### src/rtl/lcv_mul_acc_pipe.sv
// Pipelined signed multiply-accumulate with valid/ready handshake, persistent accumulator and overflow flag.
// Optional build macro LCV_MUL_ACC_PIPE_SAT_EN: saturate results on overflow instead of wrapping.
module lcv_mul_acc_pipe #(
    parameter int unsigned A_WIDTH   = 16,
    parameter int unsigned B_WIDTH   = 16,
    parameter int unsigned ACC_WIDTH = 48,
    parameter int unsigned LATENCY   = 3
) (
    input  logic                        clk,
    input  logic                        rst,
    input  logic                        inp_valid,
    output logic                        inp_ready,
    input  logic signed [A_WIDTH-1:0]   inp_a,
    input  logic signed [B_WIDTH-1:0]   inp_b,
    input  logic signed [ACC_WIDTH-1:0] inp_c,
    input  logic [1:0]                  inp_op,
    output logic                        outp_valid,
    input  logic                        outp_ready,
    output logic signed [ACC_WIDTH-1:0] outp_data,
    output logic                        outp_overflow
);

    localparam int unsigned P_WIDTH = A_WIDTH + B_WIDTH;
    localparam int unsigned W_WIDTH = ACC_WIDTH + 2;
    localparam int unsigned N_MID   = (LATENCY > 2) ? LATENCY - 2 : 0;

    localparam logic [1:0] OP_MUL_ADD = 2'd0;
    localparam logic [1:0] OP_MAC     = 2'd1;
    localparam logic [1:0] OP_MSU     = 2'd2;

    if (ACC_WIDTH < P_WIDTH) begin : g_chk_acc
        $error("lcv_mul_acc_pipe: ACC_WIDTH must be >= A_WIDTH+B_WIDTH");
    end
    if (LATENCY < 2) begin : g_chk_lat
        $error("lcv_mul_acc_pipe: LATENCY must be >= 2");
    end

    typedef struct packed {
        logic                 valid;
        logic [1:0]           op;
        logic [ACC_WIDTH-1:0] c;
        logic [P_WIDTH-1:0]   prod;
    } mid_t;

    logic adv;

    logic                        s1_valid_q;
    logic [1:0]                  s1_op_q;
    logic signed [A_WIDTH-1:0]   s1_a_q;
    logic signed [B_WIDTH-1:0]   s1_b_q;
    logic signed [ACC_WIDTH-1:0] s1_c_q;
    logic signed [P_WIDTH-1:0]   s1_prod;
    mid_t                        s1_out;
    mid_t                        fin;

    logic                        out_valid_q, out_valid_d;
    logic [ACC_WIDTH-1:0]        out_data_q,  out_data_d;
    logic                        out_ovf_q,   out_ovf_d;
    logic signed [ACC_WIDTH-1:0] acc_q,       acc_d;

    logic signed [W_WIDTH-1:0]   prod_w;
    logic signed [W_WIDTH-1:0]   c_w;
    logic signed [W_WIDTH-1:0]   acc_w;
    logic signed [W_WIDTH-1:0]   wide;
    logic                        res_ovf;
    logic [ACC_WIDTH-1:0]        res_data;

    // A single advance strobe stalls every stage together.
    assign adv       = !out_valid_q || outp_ready;
    assign inp_ready = adv;

    // Stage 1: operand capture.
    always_ff @(posedge clk) begin
        if (!rst) begin
            s1_valid_q <= 1'b0;
            s1_op_q    <= '0;
            s1_a_q     <= '0;
            s1_b_q     <= '0;
            s1_c_q     <= '0;
        end else if (adv) begin
            s1_valid_q <= inp_valid;
            s1_op_q    <= inp_op;
            s1_a_q     <= inp_a;
            s1_b_q     <= inp_b;
            s1_c_q     <= inp_c;
        end
    end

    assign s1_prod = P_WIDTH'(s1_a_q) * P_WIDTH'(s1_b_q);

    always_comb begin
        s1_out       = '0;
        s1_out.valid = s1_valid_q;
        s1_out.op    = s1_op_q;
        s1_out.c     = s1_c_q;
        s1_out.prod  = s1_prod;
    end

    // Product stages; absent when LATENCY is 2.
    if (N_MID == 0) begin : g_no_mid
        assign fin = s1_out;
    end else begin : g_mid
        mid_t mid_q [N_MID];

        always_ff @(posedge clk) begin
            if (!rst) begin
                for (int i = 0; i < int'(N_MID); i++) begin
                    mid_q[i] <= '0;
                end
            end else if (adv) begin
                mid_q[0] <= s1_out;
                for (int i = 1; i < int'(N_MID); i++) begin
                    mid_q[i] <= mid_q[i-1];
                end
            end
        end

        assign fin = mid_q[N_MID-1];
    end

    // Final stage: two guard bits expose any overflow of the signed accumulator range.
    always_comb begin
        prod_w = W_WIDTH'($signed(fin.prod));
        c_w    = W_WIDTH'($signed(fin.c));
        acc_w  = W_WIDTH'(acc_q);
        case (fin.op)
            OP_MAC:  wide = acc_w + prod_w;
            OP_MSU:  wide = acc_w - prod_w;
            default: wide = prod_w + c_w;
        endcase
        res_ovf = !((&wide[W_WIDTH-1:ACC_WIDTH-1]) || !(|wide[W_WIDTH-1:ACC_WIDTH-1]));
`ifdef LCV_MUL_ACC_PIPE_SAT_EN
        if (res_ovf) begin
            res_data = wide[W_WIDTH-1] ? {1'b1, {(ACC_WIDTH-1){1'b0}}}
                                       : {1'b0, {(ACC_WIDTH-1){1'b1}}};
        end else begin
            res_data = wide[ACC_WIDTH-1:0];
        end
`else
        res_data = wide[ACC_WIDTH-1:0];
`endif
    end

    always_comb begin
        out_valid_d = out_valid_q;
        out_data_d  = out_data_q;
        out_ovf_d   = out_ovf_q;
        acc_d       = acc_q;
        if (adv) begin
            out_valid_d = fin.valid;
            if (fin.valid) begin
                out_data_d = res_data;
                out_ovf_d  = res_ovf;
                if (fin.op != OP_MUL_ADD) begin
                    acc_d = res_data;
                end
            end
        end
    end

    always_ff @(posedge clk) begin
        if (!rst) begin
            out_valid_q <= 1'b0;
            out_data_q  <= '0;
            out_ovf_q   <= 1'b0;
            acc_q       <= '0;
        end else begin
            out_valid_q <= out_valid_d;
            out_data_q  <= out_data_d;
            out_ovf_q   <= out_ovf_d;
            acc_q       <= acc_d;
        end
    end

    assign outp_valid    = out_valid_q;
    assign outp_data     = out_data_q;
    assign outp_overflow = out_ovf_q;

endmodule

### config.mk
export PLATFORM = ihp-sg13g2
export DESIGN_NAME = lcv_mul_acc_pipe
export DESIGN_NICKNAME = d
export VERILOG_FILES = /design/src/rtl/lcv_mul_acc_pipe.sv
export SDC_FILE = /design/constraint.sdc
export NUM_CORES = 1
export LEC_CHECK = 0
export ABC_AREA = 0
export BUFFER_PORTS_ARGS = -buffer_cell sg13g2_buf_2
export CAP_MARGIN = 20
export CORE_ASPECT_RATIO = 0.75
export CORE_UTILIZATION = 60
export DETAILED_ROUTE_END_ITERATION = 6
export PLACE_DENSITY = 0.78
export SKIP_LAST_GASP = 1
export SLEW_MARGIN = 10
export SYNTH_ARGS = -nofsm -noshare
export SYNTH_HDL_FRONTEND = slang
export SYNTH_SLANG_ARGS = --single-unit
### constraint.sdc
create_clock -name clk -period 5.2 [get_ports clk]
set_input_delay 1.04 -clock clk [delete_from_list [all_inputs] [get_ports clk]]
set_output_delay 1.04 -clock clk [all_outputs]
set_load 0.005 [all_outputs]
==> flow_summary.json, run 1 <==
{
  "status": "complete, no violations",
  "metal2_length_mm": 54.88,
  "finalCritPeriodShare": 0.9167,
  "end_kind": "register",
  "synth_top_area_share": 0.2404,
  "core_sq_um": 88710,
  "antenna_left": 0,
  "grt_use_total": 0.1242,
  "cp_max_fo": 8,
  "multi_input_area_sq_um": 35990,
  "grt_pass1_wl_mm": 174.8,
  "wl_metal4_mm": 4.353,
  "ff_latch_area_sq_um": 12930,
  "grt_pass1_vias": 28170,
  "tapCellCount": 0,
  "netlist.top_cell.by_area": "dfrbpq_1",
  "diodes": 0,
  "setup_viol": 0,
  "clk_latency_ps": 290,
  "relSlewSlack": 0.7922,
  "max_freq_mhz": 209.8,
  "drv_fanout": 0,
  "post_cts_resized": 0,
  "slew_viol_final": 0,
  "worst_slew_pin_slew_ps": 521.1,
  "path_delay_family": "compound AO/OA/AOI/OAI gates",
  "dieArea_sq_um": 112100,
  "rsz0062_at_grt": "no",
  "vias": 28490,
  "crit_path_frequent_cell": "xor2_1",
  "overflow": 0,
  "rows": 68,
  "antenna_found_initial": 0,
  "clock-sinks": 264,
  "area_growth_pct": 6.277,
  "syn_avg_cell_area_sq_um": 11.94,
  "io_pins": 137,
  "clockRootBuffer": "buf_16",
  "period_minus_slack_ps": 4767,
  "post-route-util": 0.6445,
  "start_util": 0.6064,
  "power_w": 0.007758,
  "maxCapViolCount": 0,
  "yosysUniqueCellTypes": 36,
  "start_kind": "register",
  "power_density_nw_per_um2": 135.7,
  "crit_required_ps": 5330,
  "port_buffers": 136,
  "vdd_ir_drop_max_mv": 7.692,
  "clk_path_buf_depth": 3,
  "post_drt_wl_per_cell_um": 22.53,
  "clkTransAtPathRegs_ps": 20,
  "numCtsBuffers": 42,
  "wirelength_mm": 107.7,
  "worst_path_max_delay_cell": "xor2_1",
  "fin_nets": 4862,
  "cpPeakStageDelay_ps": 280,
  "ys_top_cells_by_area": "dfrbpq_1 24%, xnor2_1 15%, nand2_1 11%, a21oi_1 7.5%, o21ai_1 6.4%",
  "firstDrtPassIters": 5,
  "hpwlAfterDp_mm": 87.90,
  "drtIter0Drc": 1594,
  "cts_setup_buffers": 0,
  "grt_start_max_net_pins": 9,
  "fp.dieW_um": 380.8,
  "leakage_nw": 2214,
  "clock_skew_ps": 16.26,
  "crit_arrival_ps": 4900,
  "htreeDepth": 3,
  "synth_flop_cell": "dfrbpq_1",
  "post_synth_inst_count": 4506,
  "tns_ps": 0,
  "synth_most_common_cell": "nand2_1",
  "ys_ff_latch": 264,
  "path_class": "reg -> reg",
  "netlist_area_sq_um": 53800,
  "route.metal3.wl_mm": 48.44,
  "cts_tree": "done",
  "synth_common_cells": "811 x nand2_1, 562 x xnor2_1, 442 x a21oi_1",
  "drive_gt1_frac": 0.04330,
  "place.gp.congestion": 0.4866,
  "nFillCells": 4876,
  "final-hold-violation-count": 0,
  "drc": 0,
  "holdBufCountCts": 0,
  "path_buf_inv": 2,
  "yosysWarningCount": 1,
  "ys_seq_area_frac": 0.2404,
  "routed_via_density": 5.958,
  "worstHoldPathType": "reg -> reg",
  "die_y_um": 294.3
}
## through the flow
| stage | instance area [sq um] | instances | worst slack [ps] | hold WS, ps |
|---|---|---|---|---|
| floorplan | 55700 | 4769 | 1198 | 272.9 |
| global placement | 54950 | 4732 | 661.6 | 279.4 |
| detailed placement | 54950 | 4732 | 508.4 | 286.5 |
| CTS | 57170 | 4781 | 487.8 | 290.2 |
| global route | 57170 | 4781 | 39.91 | 301.2 |
| finish | 57170 | 4781 | 433.0 | 290.4 |
## layer usage
| metal | track usage | up-vias | part of all wire |
|---|---|---|---|
| Metal5 | 0 | - | 0.00059 |
| Metal4 | 0.002298 | 6 | 0.040 |
| Metal3 | 0.2074 | 711 | 0.45 |
| Metal2 | 0.2953 | 12680 | 0.51 |
| Metal1 | - | 15090 | - |
## cell families (layout without fill, tap and decap cells)
family / count (synthesis) / after routing / share of synthesized area
simple gates: 1877 / 1877 / 0.2804
compound gates: 1012 / 1012 / 0.1822
xor+xnor: 734 / 734 / 0.1981
buf+inv: 593 / 605 / 0.09036
flops: 264 / 264 / 0.2404
mux: 25 / 25 / 0.008432
other cells: 1 / 264 / 0.0001349
## power by group
group	total, W	internal (W)	switching, W
combinational	0.00262	0.00108	0.00154
sequential	0.00309	0.00295	0.000136
clock	0.00205	0.00137	0.000675
## flip-flops by register name, summed over array words and instances, names as in the netlist
signal         cells
g_mid.mid_q       83
acc_q             48
outp_data         48
s1_c_q            48
s1_a_q            16
s1_b_q            16
s1_op_q            2
outp_overflow      1
outp_valid         1
s1_valid_q         1
## layout make-up
| cell class | count | area share |
|---|---|---|
| multi-input combinational | 3648 | 0.6296 |
| sequential | 264 | 0.2262 |
| timing repair buffer | 451 | 0.06182 |
| clock buffer | 49 | 0.03888 |
| tie | 264 | 0.03351 |
| inverter | 105 | 0.009997 |
## worst paths after layout
kind / end / startpoint / depth (start not counted) / slack [ps]
max: g_mid.mid_q[0][31] / s1_a_q[3] / 27 / 430
min: s1_c_q[45] / s1_c_q[45] / 2 / 290
max reg2reg: g_mid.mid_q[0][31] / s1_a_q[3] / 27 / 430
min reg2reg: s1_c_q[45] / s1_c_q[45] / 2 / 290
## worst reg2reg max path: cells and delay by family (launching register included)
kind                   cells  stage delay (ps)
AND/OR/NAND/NOR            6              740
multiplexers               2              330
XOR/XNOR                   6             1350
buffers and inverters      2              370
AO/OA/AOI/OAI             11             1590
flip-flops                 1              230
## placed cells by master (no fill, tap or decap), types with 4 or more instances in the layout
master and n:
or3_1 8, mux2_1 25, nand2_2 4, a21oi_1 442, buf_16 49, and3_1 17, xnor2_1 562, nand2b_1 91
inv_1 105, o21ai_1 379, tiehi 264, nor4_1 22, or2_1 92, and4_1 8, a22oi_1 76, and2_1 99
nor3_1 101, buf_2 144, a21o_1 79, nand4_1 40, a221oi_1 30, nor2_1 432, buf_1 307, xor2_1 172
nand3_1 72, dfrbpq_1 264, nand2_1 811, nand3b_1 12, nor2b_1 63
Power figures use the tool's default switching activity.
==> run 2: changes to the inputs <==
--- a/config.mk
+++ b/config.mk
@@ -9,9 +9,9 @@
 export BUFFER_PORTS_ARGS = -buffer_cell sg13g2_buf_2
 export CAP_MARGIN = 20
 export CORE_ASPECT_RATIO = 0.75
-export CORE_UTILIZATION = 60
+export CORE_UTILIZATION = 50
 export DETAILED_ROUTE_END_ITERATION = 6
-export PLACE_DENSITY = 0.78
+export PLACE_DENSITY = 0.67
 export SKIP_LAST_GASP = 1
 export SLEW_MARGIN = 10
 export SYNTH_ARGS = -nofsm -noshare
==> run 2 against run 1 <==
  * First-iteration DRC count decreased by 11%
  * Sequential power about the same
  * Fmax increased by 1.7%
  * Setup slack improved by 78 ps
  * Flip-flop and latch count unchanged
  * Die area increased by 18%
  * Global-route usage decreased by 1.6 points
  * Non-clock buffer count increased by 11
  * Utilization decreased by 10 points
  * Clock skew increased by 7.3 ps
  * Combinational power about the same
  * Register-to-register slack improved by 80 ps
  * Largest cell class unchanged
  * Highest routed layer unchanged
==> flow_summary.json, run 2 (synthesis gave the netlist of run 1 again) <==
{
  "status": "complete, no violations",
  "start_kind": "register",
  "tns_ps": 0,
  "rows": 74,
  "drc": 0,
  "stdcell_count": 4792,
  "cpPeakStageDelay_ps": 280,
  "grt_pass1_vias": 28140,
  "clockRootBuffer": "buf_16",
  "post_drt_wl_per_cell_um": 23.26,
  "final-hold-violation-count": 0,
  "clk_path_buf_depth": 3,
  "cp_max_fo": 8,
  "rrSetupSlack_ps": 510,
  "layout_common_cells": "811 x nand2_1, 562 x xnor2_1, 442 x a21oi_1",
  "worstHoldPathType": "reg -> reg",
  "core_sq_um": 105800,
  "hpwlAfterDp_mm": 91.41,
  "grt_use_total": 0.1080,
  "end_kind": "register",
  "slew_viol_final": 0,
  "antenna_found_initial": 0,
  "vias": 28450,
  "start_util": 0.5085,
  "grt_pass1_wl_mm": 177.7,
  "io_pins": 137,
  "clock-sinks": 264,
  "worst_slew_pin_slew_ps": 498.1,
  "diodes": 0,
  "htreeDepth": 3,
  "rsz0062_at_grt": "no",
  "setup_viol": 0,
  "path_class": "reg -> reg",
  "max_freq_mhz": 213.3,
  "port_buffers": 136,
  "relSlewSlack": 0.8014,
  "place.gp.congestion": 0.4935,
  "largest_register_ff_count": 83,
  "fp.dieW_um": 413.8,
  "vdd_ir_drop_max_mv": 5.739,
  "drtIter0Drc": 1420,
  "firstDrtPassIters": 5,
  "power_density_nw_per_um2": 136.2,
  "routed_via_density": 5.936,
  "final_common_cell": "nand2_1",
  "crit_required_ps": 5330,
  "cts_tree": "done",
  "leakage_nw": 3262,
  "area_growth_pct": 6.425,
  "overflow": 0,
  "fin_nets": 4873,
  "grt_start_max_net_pins": 9,
  "antenna_left": 0,
  "r2r_cells": 29,
  "drv_fanout": 0,
  "clkTransAtPathRegs_ps": 30,
  "clock_skew_ps": 23.56,
  "worst_path_max_delay_cell": "nand4_1",
  "crit_arrival_ps": 4820,
  "drive_gt1_frac": 0.04320,
  "die_y_um": 319.1,
  "post_cts_resized": 0,
  "numCtsBuffers": 42,
  "tapCellCount": 0,
  "dieArea_sq_um": 132000,
  "wirelength_mm": 111.5,
  "dp.cells": 4738,
  "whs_path_depth": 2,
  "maxCapViolCount": 0,
  "period_minus_slack_ps": 4689,
  "finalCritPeriodShare": 0.9016,
  "top_register": "g_mid.mid_q",
  "clk_latency_ps": 290
}
-- run 2: cell count changes in the layout (fill, tap and decap cells not counted) --
| cell | change |
|---|---|
| buf_1 | +11 |
-- run 2: layout make-up --
class | instances | area [sq um]
fillers | 6275 | 48550
multi-input cells | 3648 | 35990
flip-flops and latches | 264 | 12930
repair buffers | 462 | 3614
clock buffers | 49 | 2223
tie cells | 264 | 1916
inverters | 105 | 571.5
-- run 2: repair_timing --
action | in CTS | in global routing
hold buffers | 0 | 0
setup endpoints to repair | 0 | 3
setup buffers | 0 | 5
-- run 2: through the flow --
step	worst slack, ps	hold WS (ps)	power (W)	instance area (sq um)	util
finish	511.4	288.5	0.007799	57250	0.5411
global route	17.28	260.1	0.008216	57250	0.5411
CTS	380.0	288.8	0.007798	57210	0.5407
detailed placement	399.2	282.2	0.005724	54990	0.5197
global placement	535.4	278.5	0.005687	54990	0.5197
floorplan	1198	272.9	0.005233	55700	-
-- run 2: power by group --
group | total (W) | switching (W) | internal, W
clock | 0.00206 | 0.000690 | 0.00137
sequential | 0.00308 | 0.000130 | 0.00295
combinational | 0.00265 | 0.00157 | 0.00108
-- run 2: critical path, delay by kind of cell, from the launching register on --
kind | cells | cell delay [ps]
flops | 1 | 270
mux | 2 | 340
compound gates | 12 | 1480
buf+inv | 3 | 460
xor+xnor | 6 | 1100
simple gates | 6 | 900
-- run 2: routing by layer --
| layer | vias up | track usage | wire, um | share of wire |
|---|---|---|---|---|
| Metal1 | 15090 | - | - | - |
| Metal2 | 12840 | 0.2464 | 55460 | 0.50 |
| Metal3 | 505 | 0.1901 | 53000 | 0.48 |
| Metal4 | 8 | 0 | 2945 | 0.026 |
| Metal5 | - | 0 | 75 | 0.00067 |
-- run 2: final timing paths --
kind	start	end
worst max-delay path	s1_b_q[5]	g_mid.mid_q[0][31]
worst min-delay path	outp_data[32]	outp_data[32]
worst max register to register	s1_b_q[5]	g_mid.mid_q[0][31]
worst min register to register	outp_data[32]	outp_data[32]
==> run 3: changes to the inputs <==
--- a/config.mk
+++ b/config.mk
@@ -8,10 +8,13 @@
 export ABC_AREA = 0
 export BUFFER_PORTS_ARGS = -buffer_cell sg13g2_buf_2
 export CAP_MARGIN = 20
+export CELL_PAD_IN_SITES_DETAIL_PLACEMENT = 1
+export CELL_PAD_IN_SITES_GLOBAL_PLACEMENT = 1
 export CORE_ASPECT_RATIO = 0.75
 export CORE_UTILIZATION = 50
+export CTS_BUF_LIST = sg13g2_buf_8
 export DETAILED_ROUTE_END_ITERATION = 6
-export PLACE_DENSITY = 0.67
+export PLACE_DENSITY_LB_ADDON = 0.1
 export SKIP_LAST_GASP = 1
 export SLEW_MARGIN = 10
 export SYNTH_ARGS = -nofsm -noshare
==> run 3 against run 2 <==
  * Power decreased by 9.2%
  * Critical path type unchanged
  * Via count decreased by 0.13%
  * Die area unchanged
==> flow_summary.json, run 3 (synthesis gave the netlist of run 1 again) <==
{
  "status": "complete, no violations",
  "wl_metal4_mm": 2.016,
  "worst_slew_pin_slew_ps": 538.7,
  "grt_start_max_net_pins": 9,
  "whs_path_depth": 2,
  "end_kind": "register",
  "internal_power_w": 0.004751,
  "wirelength_mm": 122.4,
  "top_register": "g_mid.mid_q",
  "drc": 0,
  "rows": 74,
  "r2r_cells": 30,
  "stdcell_count": 4799,
  "area_growth_pct": 4.611,
  "drtIter0Drc": 1374,
  "antenna_found_initial": 0,
  "use_metal4": 0.0007594,
  "power_w": 0.007079,
  "clock-sinks": 264,
  "tapCellCount": 0,
  "io_pins": 137,
  "period_minus_slack_ps": 4734,
  "overflow": 0,
  "finalCritPeriodShare": 0.9103,
  "grt_pass1_wl_mm": 193.7,
  "drv_fanout": 0,
  "start_kind": "register",
  "fp.dieW_um": 413.8,
  "tns_ps": 0,
  "dieArea_sq_um": 132000,
  "clk_latency_ps": 320,
  "final-hold-violation-count": 0,
  "routed_via_density": 5.920,
  "busiest_layer": "Metal2",
  "final_common_cell": "nand2_1",
  "holdPathEnd": "s1_c_q[43]",
  "min-delay-start": "s1_c_q[43]",
  "crit_required_ps": 5360,
  "metal2_length_mm": 64.43,
  "worst_path_max_delay_cell": "xor2_1",
  "vias": 28410,
  "grt_pass1_vias": 29660,
  "max_freq_mhz": 211.2,
  "dp.cells": 4735,
  "holdBufCountCts": 0,
  "slew_viol_final": 0,
  "firstDrtPassIters": 5,
  "clockRootBuffer": "buf_8",
  "port_buffers": 136,
  "place.gp.congestion": 0.4865,
  "r2r_start": "s1_a_q[2]",
  "fin_nets": 4877,
  "layout_common_cells": "811 x nand2_1, 562 x xnor2_1, 442 x a21oi_1",
  "start_util": 0.5085,
  "clk_path_buf_depth": 3,
  "relSlewSlack": 0.7852,
  "die_y_um": 319.1,
  "antenna_left": 0,
  "switching_share": 0.3285,
  "cts_tree": "done",
  "htreeDepth": 3,
  "use_metal3": 0.2004,
  "clkPwrFrac": 0.185,
  "p_switching_w": 0.002326,
  "largest_register_ff_count": 83,
  "leakage_nw": 2795,
  "use_metal2": 0.2801,
  "drive_gt1_frac": 0.04355,
  "post_drt_wl_per_cell_um": 25.50,
  "p_comb_frac": 0.380,
  "maxCapViolCount": 0,
  "numCtsBuffers": 43,
  "power_density_nw_per_um2": 125.8,
  "core_sq_um": 105800,
  "ff_latch_area_sq_um": 12930,
  "rrSetupSlack_ps": 470,
  "clock_skew_ps": 17.68,
  "vdd_ir_drop_max_mv": 3.488,
  "path_class": "reg -> reg",
  "cp_max_fo": 8,
  "crit_arrival_ps": 4900,
  "grt_use_total": 0.1187,
  "setup_viol": 0,
  "hpwlAfterDp_mm": 101.5,
  "worstHoldPathType": "reg -> reg",
  "reg2reg_to": "g_mid.mid_q[0][31]",
  "diodes": 0,
  "path_buf_inv": 4,
  "cpPeakStageDelay_ps": 270,
  "nFillCells": 8109,
  "clkTransAtPathRegs_ps": 40,
  "path_delay_family": "compound AO/OA/AOI/OAI gates",
  "whs_ps": 294.8,
  "pwr-share-seq": 0.435,
  "route.metal3.wl_mm": 55.85,
  "multi_input_area_sq_um": 36010,
  "rsz0062_at_grt": "no"
}
-- run 3: changes by cell type in the layout (fill, tap and decap cells not counted), moves of 2 or more --
cell,change
buf_16,-49
buf_2,-2
inv_1,+2
buf_1,+5
buf_8,+51
-- run 3: final cells by class --
class | instances | area share
inverters | 105 | 0.01016
tie cells | 264 | 0.03405
repair buffers | 465 | 0.06455
flip-flops and latches | 264 | 0.2298
clock buffers | 51 | 0.02138
clock inverters | 2 | 0.0001934
multi-input cells | 3648 | 0.6399
-- run 3: tightest hold or removal path, cell delays in order, from the launching register on --
cell,delay (ps)
dfrbpq_1,180
nand2_1,30
a21oi_1,50
-- run 3: per-layer routing --
metal | up-vias | part of all wire
Metal5 | - | 0.00081
Metal4 | 6 | 0.016
Metal3 | 317 | 0.46
Metal2 | 12960 | 0.53
Metal1 | 15130 | -
-- run 3: worst max-delay path by stage --
| stage | startpoint | end | cells past startpoint |
|---|---|---|---|
| 6_report | s1_a_q[2] | g_mid.mid_q[0][31] | 30 |
| 5_1_grt | s1_a_q[2] | g_mid.mid_q[0][31] | 30 |
| 4_1_cts | g_mid.mid_q[0][81] | acc_q[47] | 27 |
| 3_5_place_dp | g_mid.mid_q[0][81] | acc_q[47] | 27 |
| 3_3_place_gp | g_mid.mid_q[0][81] | outp_data[46] | 27 |
| 2_1_floorplan | s1_b_q[3] | g_mid.mid_q[0][31] | 32 |
-- run 3: timing repair --
item	4_1_cts	5_1_grt
setup endpoints to repair	0	14
setup buffers	0	11
gates resized for setup	0	2
-- run 3: stage by stage --
step / area [sq um] / util / worst slack, ps
2_1_floorplan: 55700 / - / 1198
3_5_place_dp: 54960 / 0.5195 / 314.7
3_3_place_gp: 54960 / 0.5195 / 440.1
6_report: 56280 / 0.5319 / 466.2
4_1_cts: 56170 / 0.5309 / 280.1
5_1_grt: 56280 / 0.5319 / 8.435
-- run 3: power by group through the flow --
stage               clock network [W]  registers (W)  logic (W)
floorplan                           0        0.00300    0.00224
global placement                    0        0.00311    0.00260
detailed placement                  0        0.00311    0.00267
CTS                           0.00132        0.00308    0.00268
global route                  0.00140        0.00310    0.00301
finish                        0.00131        0.00308    0.00269
